$ cat src/rtl/keypad_pkg.sv
// Shared definitions for the matrix-keypad scanner.
//   kp_state_e  : one-hot scanner state encoding
//   row_class_e : classification of a sampled row vector
//   row_info_t  : class plus the index of a set bit
//   clog2       : ceiling log2, usable in parameter expressions
//   bit_index   : index of the highest set bit (0 when none is set)
//   classify    : zero / single / multi classification of a vector
package keypad_pkg;

  typedef enum logic [3:0] {
    SCAN     = 4'b0001,
    DEBOUNCE = 4'b0010,
    HELD     = 4'b0100,
    RELEASE  = 4'b1000
  } kp_state_e;

  typedef enum logic [1:0] {
    ROW_ZERO,
    ROW_SINGLE,
    ROW_MULTI
  } row_class_e;

  typedef struct packed {
    row_class_e  cls;
    logic [7:0]  idx;
  } row_info_t;

  function automatic int clog2(input int v);
    int r;
    r = 0;
    for (int i = 0; i < 31; i++) begin
      if ((1 << r) < v) r++;
    end
    return r;
  endfunction

  function automatic logic [7:0] bit_index(input logic [31:0] v);
    logic [7:0] idx;
    idx = '0;
    for (int i = 0; i < 32; i++) begin
      if (v[i]) idx = 8'(i);
    end
    return idx;
  endfunction

  function automatic row_info_t classify(input logic [31:0] v);
    row_info_t ri;
    int n;
    n = 0;
    for (int i = 0; i < 32; i++) begin
      if (v[i]) n++;
    end
    ri.idx = bit_index(v);
    if (n == 0)      ri.cls = ROW_ZERO;
    else if (n == 1) ri.cls = ROW_SINGLE;
    else             ri.cls = ROW_MULTI;
    return ri;
  endfunction

endpackage

$ cat src/rtl/keypad_scan_n_if.sv
// Keypad pin / event bundle between the scanner and the application side.
//   row         : row sense from the pins (active-high)
//   col         : one-hot column drive
//   key_code    : linear index of the last accepted key
//   key_valid   : a debounced key is held
//   key_press   : 1-cycle pulse on press and on each auto-repeat
//   key_release : 1-cycle pulse on accepted release
//   multi_key   : 1-cycle pulse when a sample shows several rows
// Modports: master = scanner, slave = pins/application side.
interface keypad_scan_n_if
  import keypad_pkg::*;
#(
  parameter int N_ROW = 4,
  parameter int N_COL = 4,
  parameter int KEY_W = clog2(N_ROW * N_COL)
);
  logic [N_ROW-1:0] row;
  logic [N_COL-1:0] col;
  logic [KEY_W-1:0] key_code;
  logic             key_valid;
  logic             key_press;
  logic             key_release;
  logic             multi_key;

  modport master (
    input  row,
    output col, key_code, key_valid, key_press, key_release, multi_key
  );

  modport slave (
    output row,
    input  col, key_code, key_valid, key_press, key_release, multi_key
  );
endinterface

$ cat src/rtl/scan_tick_gen.sv
// Free-running divider producing a one-clock tick every 2^SCAN_DIV_BITS
// clocks (tick is high while the divider is all-ones).
//   clk, reset_p : clock, asynchronous active-high reset
//   tick         : single-cycle scan strobe
module scan_tick_gen #(
  parameter int SCAN_DIV_BITS = 20
) (
  input  logic clk,
  input  logic reset_p,
  output logic tick
);
  logic [SCAN_DIV_BITS-1:0] div;

  always_ff @(posedge clk or posedge reset_p) begin
    if (reset_p) div <= '0;
    else         div <= div + SCAN_DIV_BITS'(1);
  end

  assign tick = &div;
endmodule

$ cat src/rtl/keypad_scan_n.sv
// Matrix-keypad scanner: one-hot column drive, debounced press/release,
// multi-key rejection and optional auto-repeat. All decisions are taken
// on scan ticks; outputs are registered.
//   clk, reset_p : clock, asynchronous active-high reset
//   bus          : keypad_scan_n_if.master (row in; col, key_code,
//                  key_valid, key_press, key_release, multi_key out)
module keypad_scan_n
  import keypad_pkg::*;
#(
  parameter int N_ROW         = 4,
  parameter int N_COL         = 4,
  parameter int SCAN_DIV_BITS = 20,
  parameter int DEBOUNCE_CNT  = 3,
  parameter int REPEAT_DELAY  = 0,
  parameter int REPEAT_RATE   = 4
) (
  input  logic            clk,
  input  logic            reset_p,
  keypad_scan_n_if.master bus
);
  localparam int KEY_W = clog2(N_ROW * N_COL);
  localparam int CNT_W = clog2(DEBOUNCE_CNT + 1);
  localparam int REP_W = clog2(REPEAT_DELAY + REPEAT_RATE + 1);

  kp_state_e        state, state_n;
  logic [N_COL-1:0] col, col_n, col_rot;
  logic [N_ROW-1:0] lat_row, lat_row_n;
  logic [KEY_W-1:0] key_code, key_code_n, cand_code, cand_code_n, row_code;
  logic             key_valid, key_valid_n;
  logic             key_press, key_press_n;
  logic             key_release, key_release_n;
  logic             multi_key, multi_key_n;
  logic [CNT_W-1:0] deb, deb_n, rel, rel_n;
  logic [REP_W-1:0] rep, rep_n;
  logic             tick, do_accept, do_release;
  row_info_t        row_info;
  logic [7:0]       col_idx;

  scan_tick_gen #(.SCAN_DIV_BITS(SCAN_DIV_BITS)) u_tick (
    .clk     (clk),
    .reset_p (reset_p),
    .tick    (tick)
  );

  assign col_rot  = (col << 1) | (col >> (N_COL - 1));
  assign row_info = classify(32'(bus.row));
  assign col_idx  = bit_index(32'(col));
  assign row_code = KEY_W'(int'(col_idx) * N_ROW + int'(row_info.idx));

  always_comb begin
    state_n       = state;
    col_n         = col;
    lat_row_n     = lat_row;
    key_code_n    = key_code;
    cand_code_n   = cand_code;
    key_valid_n   = key_valid;
    key_press_n   = 1'b0;
    key_release_n = 1'b0;
    multi_key_n   = 1'b0;
    deb_n         = deb;
    rel_n         = rel;
    rep_n         = rep;
    do_accept     = 1'b0;
    do_release    = 1'b0;
    if (tick) begin
      unique case (state)
        SCAN: begin
          unique case (row_info.cls)
            ROW_ZERO:  col_n = col_rot;
            ROW_MULTI: begin
              col_n       = col_rot;
              multi_key_n = 1'b1;
            end
            default: begin
              lat_row_n   = bus.row;
              cand_code_n = row_code;
              deb_n       = CNT_W'(1);
              if (DEBOUNCE_CNT == 1) do_accept = 1'b1;
              else                   state_n   = DEBOUNCE;
            end
          endcase
        end
        DEBOUNCE: begin
          if (bus.row == lat_row) begin
            deb_n = deb + CNT_W'(1);
            if (deb_n >= CNT_W'(DEBOUNCE_CNT)) do_accept = 1'b1;
          end else begin
            state_n = SCAN;
            col_n   = col_rot;
          end
        end
        HELD: begin
          if (bus.row != '0) begin
            // A changed pattern keeps the original key; only repeat runs.
            // After each repeat the counter reloads to REPEAT_DELAY so the
            // next pulse lands REPEAT_RATE ticks later.
            if (REPEAT_DELAY > 0) begin
              rep_n = rep + REP_W'(1);
              if (rep_n == REP_W'(REPEAT_DELAY) ||
                  rep_n == REP_W'(REPEAT_DELAY + REPEAT_RATE)) begin
                key_press_n = 1'b1;
                rep_n       = REP_W'(REPEAT_DELAY);
              end
            end
          end else begin
            state_n = RELEASE;
            rel_n   = CNT_W'(1);
            if (DEBOUNCE_CNT == 1) do_release = 1'b1;
          end
        end
        RELEASE: begin
          if (bus.row == '0) begin
            rel_n = rel + CNT_W'(1);
            if (rel_n >= CNT_W'(DEBOUNCE_CNT)) do_release = 1'b1;
          end else begin
            state_n = HELD;
          end
        end
        default: state_n = SCAN;
      endcase

      if (do_accept) begin
        state_n     = HELD;
        key_code_n  = cand_code_n;
        key_valid_n = 1'b1;
        key_press_n = 1'b1;
        rep_n       = '0;
      end
      if (do_release) begin
        state_n       = SCAN;
        key_valid_n   = 1'b0;
        key_release_n = 1'b1;
        col_n         = col_rot;
      end
    end
  end

  always_ff @(posedge clk or posedge reset_p) begin
    if (reset_p) begin
      state       <= SCAN;
      col         <= N_COL'(1);
      lat_row     <= '0;
      key_code    <= '0;
      cand_code   <= '0;
      key_valid   <= 1'b0;
      key_press   <= 1'b0;
      key_release <= 1'b0;
      multi_key   <= 1'b0;
      deb         <= '0;
      rel         <= '0;
      rep         <= '0;
    end else begin
      state       <= state_n;
      col         <= col_n;
      lat_row     <= lat_row_n;
      key_code    <= key_code_n;
      cand_code   <= cand_code_n;
      key_valid   <= key_valid_n;
      key_press   <= key_press_n;
      key_release <= key_release_n;
      multi_key   <= multi_key_n;
      deb         <= deb_n;
      rel         <= rel_n;
      rep         <= rep_n;
    end
  end

  assign bus.col         = col;
  assign bus.key_code    = key_code;
  assign bus.key_valid   = key_valid;
  assign bus.key_press   = key_press;
  assign bus.key_release = key_release;
  assign bus.multi_key   = multi_key;
endmodule

$ cat src/flat_wrapper.sv
// flat-port wrapper written by rule: the top's interface ports become plain ports
module keypad_scan_n_flat import keypad_pkg::*;
#(
  parameter int N_ROW         = 4,
  parameter int N_COL         = 4,
  parameter int SCAN_DIV_BITS = 20,
  parameter int DEBOUNCE_CNT  = 3,
  parameter int REPEAT_DELAY  = 0,
  parameter int REPEAT_RATE   = 4
)
  (clk, reset_p, bus_row, bus_col, bus_key_code, bus_key_valid, bus_key_press, bus_key_release, bus_multi_key);
  keypad_scan_n_if #(.N_ROW(N_ROW), .N_COL(N_COL)) bus_i ();
  input  logic clk;
  input  logic reset_p;
  input wire logic [$bits(bus_i.row)-1:0] bus_row;
  output wire logic [$bits(bus_i.col)-1:0] bus_col;
  output wire logic [$bits(bus_i.key_code)-1:0] bus_key_code;
  output wire logic [$bits(bus_i.key_valid)-1:0] bus_key_valid;
  output wire logic [$bits(bus_i.key_press)-1:0] bus_key_press;
  output wire logic [$bits(bus_i.key_release)-1:0] bus_key_release;
  output wire logic [$bits(bus_i.multi_key)-1:0] bus_multi_key;
  assign bus_i.row = bus_row;
  assign bus_col = bus_i.col;
  assign bus_key_code = bus_i.key_code;
  assign bus_key_valid = bus_i.key_valid;
  assign bus_key_press = bus_i.key_press;
  assign bus_key_release = bus_i.key_release;
  assign bus_multi_key = bus_i.multi_key;
  keypad_scan_n #(.N_ROW(N_ROW), .N_COL(N_COL), .SCAN_DIV_BITS(SCAN_DIV_BITS), .DEBOUNCE_CNT(DEBOUNCE_CNT), .REPEAT_DELAY(REPEAT_DELAY), .REPEAT_RATE(REPEAT_RATE)) u_core (.clk(clk), .reset_p(reset_p), .bus(bus_i));
endmodule
$ cat config.mk
export PLATFORM = ihp-sg13g2
export DESIGN_NAME = keypad_scan_n_flat
export DESIGN_NICKNAME = d
export VERILOG_FILES = /design/src/rtl/keypad_pkg.sv /design/src/rtl/keypad_scan_n_if.sv /design/src/rtl/scan_tick_gen.sv /design/src/rtl/keypad_scan_n.sv /design/src/flat_wrapper.sv
export SDC_FILE = /design/constraint.sdc
export NUM_CORES = 1
export LEC_CHECK = 0
export BUFFER_PORTS_ARGS = -buffer_cell sg13g2_buf_2
export CAP_MARGIN = 40
export CORE_MARGIN = 20
export CORE_UTILIZATION = 45
export DETAILED_ROUTE_END_ITERATION = 10
export PLACE_DENSITY = 0.75
export RECOVER_POWER = 50
export SYNTH_ARGS = -nofsm -noshare
export SYNTH_HDL_FRONTEND = slang
export SYNTH_SLANG_ARGS = --single-unit
$ cat constraint.sdc
create_clock -name clk -period 2.1 [get_ports clk]
set_input_delay 0.315 -clock clk [delete_from_list [all_inputs] [get_ports clk]]
set_output_delay 0.315 -clock clk [all_outputs]
set_load 0.02 [all_outputs]
==> results of run 1 <==
[logic make-up after synthesis]
group | Yosys count | share of synthesized area, %
mux | 20 | 8.60
compound gates | 26 | 6.05
simple gates | 83 | 17.9
flops | 48 | 55.2
buf+inv | 21 | 4.05
xor+xnor | 24 | 8.18
[metal layers]
| layer | share of wire [%] | wire (um) |
|---|---|---|
| Metal5 | 0 | 0 |
| Metal4 | 1.6 | 93 |
| Metal3 | 42 | 2460 |
| Metal2 | 56 | 3290 |
[sequential cells by signal, summed over array words and instances, names as in the netlist]
| name | cells |
|---|---|
| u_core.cand_code | 4 |
| u_core.bus.key_valid | 1 |
| u_core.lat_row | 4 |
| u_core.deb | 2 |
| u_core.bus.key_release | 1 |
| u_core.bus.multi_key | 1 |
| u_core.bus.key_press | 1 |
| u_core.state | 4 |
| u_core.u_tick.div | 20 |
| u_core.bus.col | 4 |
| u_core.bus.key_code | 4 |
| u_core.rel | 2 |
[layout by cell type (no fill, tap or decap), drive strengths merged]
master / instances
nand4: 7
xor2: 9
nor2: 18
inv: 15
nor2b: 8
a21oi: 9
or2: 2
a22oi: 2
or3: 1
nand2: 18
nor4: 4
o21ai: 10
nand2b: 2
and3: 1
dfrbpq: 48
and4: 2
and2: 3
mux2: 20
a21o: 5
nand3: 8
buf: 37
xnor2: 15
nor3: 9
[power breakdown]
group / internal [mW] / total, mW / switching [mW]
logic: 0.0226 / 0.0577 / 0.0351
registers: 1.23 / 1.24 / 0.00467
clock network: 0.157 / 0.338 / 0.180
[per-stage QoR]
stage	hold WS (ns)	power, mW	worst slack [ns]	utilization, %
floorplan	0.260	1.30	0.668	-
global placement	0.270	1.31	0.409	48.1
detailed placement	0.275	1.31	0.404	48.1
CTS	0.282	1.64	0.477	49.5
global route	0.282	1.68	0.337	49.2
finish	0.283	1.63	0.499	49.2
[critical path: stages (launching register included)]
cell      delay [ns]
dfrbpq_1        0.23
nand4_1         0.26
nor3_2          0.34
nand2b_1        0.25
nor3_1          0.20
nand2_1         0.11
xnor2_1         0.10
[area by class of cell]
cell class	count	area (um2)	area share (%)
multi-input cells	153	1740	38.5
clock buffers	9	131	2.90
repair buffers	28	212	4.70
inverters	15	81.6	1.81
flip-flops and latches	48	2350	52.1
[worst max-delay path by stage]
| stage | start | to | slack (ns) | cells after the start |
|---|---|---|---|---|
| 2_1_floorplan | bus_row[2] | u_core.state[0] | 0.67 | 7 |
| 5_1_grt | u_core.u_tick.div[0] | u_core.u_tick.div[16] | 0.34 | 6 |
| 4_1_cts | u_core.u_tick.div[0] | u_core.u_tick.div[16] | 0.48 | 6 |
| 3_5_place_dp | bus_row[1] | u_core.bus.col[0] | 0.40 | 7 |
| 6_report | u_core.u_tick.div[0] | u_core.u_tick.div[16] | 0.50 | 6 |
| 3_3_place_gp | bus_row[3] | u_core.bus.key_code[2] | 0.41 | 6 |
==> flow_metrics.tcl, run 1 <==
set metrics [dict create \
    outcome "completed" \
    final_area_mm2 0.00451 \
    max_freq_mhz 625 \
    rsz0062_at_grt "no" \
    syn_to_final_growth_pct 5.92 \
    synth.top_cells.by_count "dfrbpq_1 (48), mux2_1 (18), nand2_1 (17)" \
    drt_iter0_markers 74 \
    path_class "reg -> reg" \
    yosys_warnings 1 \
    cts_resized 0 \
    path_max_fanout 8 \
    drc 0 \
    syn_avg_cell_area_um2 19.2 \
    p_per_area_mw_per_mm2 361 \
    grt_pass1_vias 1664 \
    die_y_um 137 \
    hold_start "u_core.u_tick.div[19]" \
    core-area_mm2 0.00916 \
    r2r_slack_ns 0.50 \
    synth-main-ff-cell "dfrbpq_1" \
    slew_headroom_pct 86.9 \
    peakVddDrop_mv 1.85 \
    rr_endpoint "u_core.u_tick.div[16]" \
    grt_pass1_wl_mm 9.78 \
    via_per_inst 6.10 \
    busiest_layer "Metal2" \
    worstPathArrival_ns 1.71 \
    skew_ns 0.00805 \
    nNetsFinal 261 \
    groute.usage.overall_pct 4.55 \
    synth.yosys.seq_area_share_pct 55.2 \
    required_ns 2.21 \
    numPortBuffers 17 \
    worst_pin_slew_ns 0.329 \
    final.min_clock_period_ns 1.60 \
    period_share_pct 76.2 \
    worstHoldPathType "reg -> reg" \
    whs_path_depth 1 \
    synth.distinct_cells 31 \
    num_vias 1544 \
    hold_end "u_core.u_tick.div[19]" \
    final_hold_viol_count 0 \
    tritoncts "done" \
    netlist_area_mm2 0.00426 \
    startpoint_type "register" \
    synthTopCellsByArea "dfrbpq_1 (55%), mux2_1 (7.7%), xnor2_1 (5.1%), xor2_1 (3.1%), nand2_1 (2.9%)" \
    htreeDepth 3 \
    die_w_um 137 \
    routedWlPerCell_um 23.1 \
    antenna_found_initial 0 \
    synth_top_area_cell "dfrbpq_1" \
    ant_nets 0 \
    yosysMostFrequentCell "dfrbpq_1" \
    tapCellCount 0 \
    fanout_violations 0 \
    cts_root_buffer "buf_4" \
    clk_latency_ns 0.23 \
    placed_cell_area_mm2 0.00440 \
    drtPass1Iterations 4 \
    critPathCaptureType "register" \
    die_area_mm2 0.0189 \
    maxCapViolations 0 \
    wl_mm 5.84 \
    cts_sinks 48 \
    core.rowCount 25 \
    synth_cells 222 \
    clk_path_buf_depth 2 \
    setup_tns_ns 0 \
    p_leak_nw 306 \
    r2r_cells 6 \
    cts_buffers 9 \
    num_antenna_cells 0 \
    gp_congestion 0.485 \
    drive_above_1_share_pct 9.49 \
    grtUsagemetal4_pct 0 \
    grt_max_degree 9 \
    path_clk_slew_ns 0.04 \
    dp_hpwl_mm 4.46 \
    synth_fp_nets 228 \
    use_metal3_pct 6.75 \
    gr-usage-metal2_pct 12.1 \
    synth_top_area_share_pct 55.2 \
    setup_violations 0 \
    io_pins 18 \
    drv_slew 0 \
    grt_overflow 0 \
    r2r-start "u_core.u_tick.div[0]" \
    final_cells 253 \
    start_util_pct 46.5 \
    fill_cells 545 \
    cts_hold_buffers 0 \
    post-cts-setup-buffers 0 \
    dp.cells 244 \
    ys_ff_latch 48 \
]
Note: power is estimated with default switching activity, not from simulation.
==> run 2: changes to the inputs <==
- ABC_AREA: default -> 1
- clock period: 2.1 -> 1.53 ns (I/O delays scaled with it)
==> run 2 against run 1 <==
  * The run now ends with negative setup slack unresolved
  * Worst hold slack lost 0.085 ns
  * Critical path type unchanged
  * Flip-flop and latch count unchanged
  * Power is 39% higher
  * Design area grew 15%
  * Synthesized area down 2.1%
  * Clock skew fell by 0.0030 ns
==> flow_metrics.tcl, run 2 <==
set metrics [dict create \
    regMostFlops "u_core.u_tick.div" \
    die_y_um 136 \
    fin_ws_ns -0.203 \
    cts_sinks 48 \
    drt_iter0_markers 130 \
    core.rowCount 24 \
    synthTopCellsByArea "dfrbpq_1 (56%), nand2_1 (9.2%), nand3_1 (6.7%), inv_1 (4.4%), xnor2_1 (3.8%)" \
    gp_congestion 0.489 \
    muxShareOfSynthArea_pct 0 \
    die_w_um 136 \
    peakVddDrop_mv 6.95 \
    max_freq_mhz 577 \
    p_per_area_mw_per_mm2 437 \
    p_comb_share_pct 2.4 \
    synth_fp_nets 260 \
    cts_buffers 9 \
    synth_top_area_share_pct 56.4 \
    period_share_pct 113 \
    path_max_fanout 8 \
    grt_overflow 0 \
    clk_path_buf_depth 2 \
    use_metal3_pct 8.30 \
    clkPwrFrac_pct 23.9 \
    ant_nets 0 \
    tapCellCount 0 \
    synth.top_cells.by_count "nand2_1 (53), dfrbpq_1 (48), inv_1 (34)" \
    synth_cells 254 \
    nNetsFinal 347 \
    busiest_layer "Metal2" \
    violations "negative setup slack" \
    tritoncts "done" \
    setup_violations 30 \
    worstPathArrival_ns 1.85 \
    syn_avg_cell_area_um2 16.4 \
    p_switching_mw 0.311 \
    synth_compound_area_share_pct 6.22 \
    skew_ns 0.00501 \
    yosys_warnings 1 \
    syn_to_final_growth_pct 23.9 \
    grt_pass1_vias 1906 \
    synth.yosys.seq_area_share_pct 56.4 \
    worst_pin_slew_ns 0.335 \
    core-area_mm2 0.00871 \
    numPortBuffers 17 \
    ys_ff_latch 48 \
    dp_hpwl_mm 4.67 \
    layout.cells.most_common "buf_1" \
    startpoint_type "register" \
    clk_latency_ns 0.23 \
    final_cell_mix "buf_1 (57), dfrbpq_1 (46), inv_1 (31), nand3_1 (31), nand2_1 (29)" \
    grt_pass1_wl_mm 11.2 \
    gr-usage-metal2_pct 14.3 \
    drtPass1Iterations 4 \
    cts_hold_buffers 0 \
    antenna_found_initial 0 \
    worstHoldPathType "in -> reg" \
    synth-main-ff-cell "dfrbpq_1" \
    fanout_violations 0 \
    wl_mm 6.84 \
    synth.distinct_cells 22 \
    largest_reg_flops 20 \
    via_per_inst 5.38 \
    synth_xor_area_share_pct 5.92 \
    final.min_clock_period_ns 1.73 \
    pwr-share-seq_pct 73.7 \
    path_class "reg -> reg" \
    rsz0062_at_grt "yes" \
    preCtsSetupSlack_ns -0.134 \
    dp.cells 310 \
    final_hold_viol_count 0 \
    groute.usage.overall_pct 5.47 \
    cts_root_buffer "buf_4" \
    synth_comb_area_leader "simple AND/OR/NAND/NOR gates" \
    htreeDepth 3 \
    p_int_mw 1.95 \
    drive_above_1_share_pct 22.8 \
    maxCapViolations 0 \
    yosys.area_share.simple_pct 25.0 \
    critPathCaptureType "register" \
    synth_top_area_cell "dfrbpq_1" \
    yosysMostFrequentCell "nand2_1" \
    die_area_mm2 0.0186 \
    grt_max_degree 9 \
    netlist_area_mm2 0.00417 \
    drv_slew 0 \
    drc 0 \
    required_ns 1.64 \
    start_util_pct 47.9 \
    num_vias 1862 \
    outcome "finished with violations" \
    final_cells 346 \
    io_pins 18 \
    slew_headroom_pct 86.6 \
    num_antenna_cells 0 \
    p_sw_share_pct 13.8 \
    routedWlPerCell_um 19.8 \
    path_clk_slew_ns 0.05 \
    holdWs_ns 0.198 \
    p_leak_nw 249 \
    grtUsagemetal4_pct 0 \
]
-- run 2: worst max-delay path, stage by stage, from the launching register on --
cell      delay, ns
dfrbpq_2       0.20
nand2_2        0.06
nor3_2         0.10
nand4_1        0.15
nor3_2         0.11
nand4_1        0.15
nor3_2         0.12
nand4_1        0.14
buf_2          0.12
nor3_2         0.12
buf_8          0.13
buf_16         0.08
nand3_1        0.09
nand2_2        0.06
-- run 2: final cells by class --
cell class | count | area [um2]
clock buffers | 16 | 181
flip-flops and latches | 48 | 2360
repair buffers | 81 | 782
multi-input cells | 167 | 1650
fillers | 469 | 3540
inverters | 34 | 194
-- run 2: routing by layer --
metal | share of wire, % | wire, um | vias up
Metal5 | 0 | 0 | -
Metal3 | 40 | 2710 | 30
Metal1 | - | - | 1045
Metal4 | 1.9 | 133 | 0
Metal2 | 58 | 3990 | 787
-- run 2: power by group through the flow --
stage	combinational [mW]	clock [mW]	sequential, mW
finish	0.0546	0.540	1.67
CTS	0.0552	0.552	1.67
floorplan	0.0310	0	1.69
detailed placement	0.0546	0	1.69
global route	0.0612	0.599	1.66
global placement	0.0541	0	1.69
-- run 2: worst paths after layout --
| check | from | endpoint | slack, ns | cells past startpoint |
|---|---|---|---|---|
| worst max register to register | u_core.u_tick.div[0] | u_core.lat_row[2] | -0.20 | 13 |
| max in group asynchronous | reset_p | u_core.bus.col[2] | 0.89 | 3 |
| worst min register to register | u_core.u_tick.div[12] | u_core.u_tick.div[12] | 0.28 | 1 |
| worst min-delay path | bus_row[0] | u_core.lat_row[0] | 0.20 | 3 |
| min in group asynchronous | reset_p | u_core.u_tick.div[19] | 0.33 | 2 |
| worst max-delay path | u_core.u_tick.div[0] | u_core.lat_row[2] | -0.20 | 13 |
-- run 2: per-stage QoR --
stage | util [%] | TNS [ns] | power (mW) | cell area [um2]
2_1_floorplan | - | -13.38 | 1.72 | 4190
3_3_place_gp | 53.2 | -1.54 | 1.74 | 4630
3_5_place_dp | 53.2 | -2.58 | 1.74 | 4630
4_1_cts | 58.8 | -4.40 | 2.27 | 5120
5_1_grt | 59.3 | -9.09 | 2.32 | 5170
6_report | 59.3 | -4.73 | 2.26 | 5170
-- run 2: kinds of logic (layout without fill, tap and decap cells) --
family,after synthesis,after routing
AOI/OAI and AO/OA,28,28
DFF,48,48
buffers and inverters,39,131
xor gates and xnor gates,17,17
and+or+nand+nor,122,122
-- run 2: repair_timing --
item,4_1_cts,5_1_grt
cloned,0,0
setup buffers,25,2
gates resized for setup,16,23
pin swaps,11,8
endpoints found under the setup margin,30,33
==> run 3: changes to the inputs <==
- BUFFER_PORTS_ARGS: -buffer_cell sg13g2_buf_2 -> default
- CAP_MARGIN: 40 -> 20
- DONT_BUFFER_PORTS: default -> 1
- PLACE_DENSITY: 0.75 -> 0.73
==> run 3 against run 2 <==
  * The flow still finishes with violations (negative setup slack)
  * Critical path depth stayed put
  * Worst hold slack worse by 0.099 ns
  * Cell count is 5.8% lower
  * Setup slack better by 0.053 ns
  * First-iteration DRC count is 3.1% higher
  * Largest cell class unchanged
  * Clock power hardly changed
  * Die area stayed put
  * Clock skew is 0.0038 ns higher
  * Global-route usage is 0.067 points higher
==> flow_metrics.tcl, run 3 (same netlist as run 2, synthesis figures left out) <==
set metrics [dict create \
    path_max_fanout 8 \
    period_share_pct 110 \
    rsz0062_at_grt "yes" \
    cp_cell_sequence "nand2_2 > nor3_2 > nand4_1 > nor3_2 > nand4_1 > nor3_2 > nand4_1 > buf_2 > nor2_2 > buf_1 > nand3_1 > nand2_1 > nand2_1" \
    fanout_violations 0 \
    r2r-start "u_core.u_tick.div[0]" \
    final_hold_viol_count 0 \
    outcome "finished with violations" \
    timing.critical_path.buf_inv 2 \
    path_clk_slew_ns 0.05 \
    grt_pass1_wl_mm 11.3 \
    regArea_mm2 0.00236 \
    critPathCaptureType "register" \
    clkPwrFrac_pct 24.1 \
    p_int_mw 1.95 \
    peakVddDrop_mv 4.04 \
    p_per_area_mw_per_mm2 451 \
    syn_to_final_growth_pct 19.9 \
    p_sw_share_pct 13.7 \
    cts_sinks 48 \
    ant_nets 0 \
    largest_reg_flops 20 \
    num_antenna_cells 0 \
    core-area_mm2 0.00871 \
    dr_wl_metal3_mm 2.67 \
    slew_headroom_pct 87.5 \
    worstPathArrival_ns 1.80 \
    gp_congestion 0.493 \
    num_vias 1883 \
    dp_hpwl_mm 5.04 \
    htreeDepth 3 \
    pwr-share-seq_pct 73.8 \
    drive_above_1_share_pct 18.4 \
    core.rowCount 24 \
    p_leak_nw 257 \
    p_switching_mw 0.310 \
    wl_metal2_mm 4.11 \
    tritoncts "done" \
    clk_latency_ns 0.24 \
    wl_mm 6.99 \
    start_util_pct 47.9 \
    p_total_mw 2.26 \
    routedWlPerCell_um 21.4 \
    crit_family "simple AND/OR/NAND/NOR gates" \
    maxCapViolations 0 \
    numPortBuffers 0 \
    path_class "reg -> reg" \
    final_area_mm2 0.00500 \
    final_cell_mix "buf_1 (54), dfrbpq_1 (46), inv_1 (32)" \
    startpoint_type "register" \
    metal4WireLength_um 208 \
    grt_pass1_vias 1839 \
    drc 0 \
    worstSetupStartpoint "u_core.u_tick.div[0]" \
    placed_cell_area_mm2 0.00450 \
    via_per_inst 5.78 \
    fill_cells 475 \
    drtPass1Iterations 4 \
    crit_slowest_cell "dfrbpq_2" \
    grt_overflow 0 \
    max_freq_mhz 595 \
    multi_input_area_mm2 0.00165 \
    worstHoldPathType "in -> reg" \
    cts_hold_buffers 0 \
    required_ns 1.65 \
    drv_slew 0 \
    nNetsFinal 327 \
    violations "negative setup slack" \
    p_comb_share_pct 2.1 \
    hold_start "bus_row[0]" \
    antenna_found_initial 0 \
    regMostFlops "u_core.u_tick.div" \
    drt_iter0_markers 134 \
    tapCellCount 0 \
    skew_ns 0.00885 \
    die_y_um 136 \
    groute.usage.overall_pct 5.54 \
    final.min_clock_period_ns 1.68 \
    worst_pin_slew_ns 0.313 \
    die_area_mm2 0.0186 \
    max_stage_delay_ns 0.19 \
    setup_violations 29 \
    io_pins 18 \
    layout.cells.most_common "buf_1" \
    grt_max_degree 9 \
    fin_ws_ns -0.150 \
    cts_buffers 9 \
    die_w_um 136 \
    cts_root_buffer "buf_4" \
    clk_path_buf_depth 2 \
]
==> run 3: cell types whose count changed in the layout (fill, tap and decap cells not counted), sizes merged <==
cell,change
buf,-20
==> run 3: worst paths after layout <==
path                       slack (ns)               endpoint  cells after the start
min in group asynchronous        0.27        u_core.state[0]                      1
setup reg to reg                -0.15          u_core.rel[1]                     13
hold reg to reg                  0.28  u_core.u_tick.div[12]                      1
hold / removal                    0.1      u_core.lat_row[0]                      2
setup / recovery                -0.15          u_core.rel[1]                     13
max in group asynchronous        0.74   u_core.bus.key_press                      3
==> run 3: timing repair <==
item	CTS	global route
setup endpoints to repair	29	34
gates resized for setup	20	14
pin swaps	13	10
setup buffers	23	4
==> run 3: power groups by stage <==
| stage | clock [mW] | sequential [mW] | combinational [mW] |
|---|---|---|---|
| after floorplan | 0 | 1.69 | 0.0310 |
| after global placement | 0 | 1.69 | 0.0466 |
| after detailed placement | 0 | 1.69 | 0.0486 |
| after CTS | 0.557 | 1.66 | 0.0487 |
| after global routing | 0.600 | 1.66 | 0.0532 |
| final | 0.543 | 1.67 | 0.0474 |
==> run 3: per-layer routing <==
metal	vias up	part of all wire (%)	GRT usage, %
Metal5	-	0	0
Metal4	0	3.0	0.0515
Metal3	47	38	7.75
Metal2	826	59	15.3
Metal1	1010	-	-
==> run 3: area by class of cell <==
type                    instances  area share, %
repair buffers                 61           12.4
inverters                      34           3.85
multi-input cells             167           33.0
flip-flops and latches         48           47.1
clock buffers                  16           3.63
==> run 3: per-stage QoR <==
step | hold slack [ns] | setup TNS, ns | utilization (%) | worst slack [ns] | instances
floorplan | 0.244 | -13.38 | - | -0.476 | 254
global placement | 0.273 | -1.75 | 51.6 | -0.105 | 291
detailed placement | 0.275 | -2.81 | 51.6 | -0.149 | 291
CTS | 0.0869 | -2.40 | 57.1 | -0.109 | 330
global route | 0.0688 | -6.89 | 57.4 | -0.282 | 326
finish | 0.0993 | -3.12 | 57.4 | -0.150 | 326
==> run 3: worst register-to-register path: stages, from the launching register on <==
cell and delay, ns:
dfrbpq_2 0.19, nand2_2 0.06, nor3_2 0.11, nand4_1 0.15
nor3_2 0.11, nand4_1 0.15, nor3_2 0.11, nand4_1 0.10
buf_2 0.11, nor2_2 0.15, buf_1 0.12, nand3_1 0.10
nand2_1 0.06, nand2_1 0.05
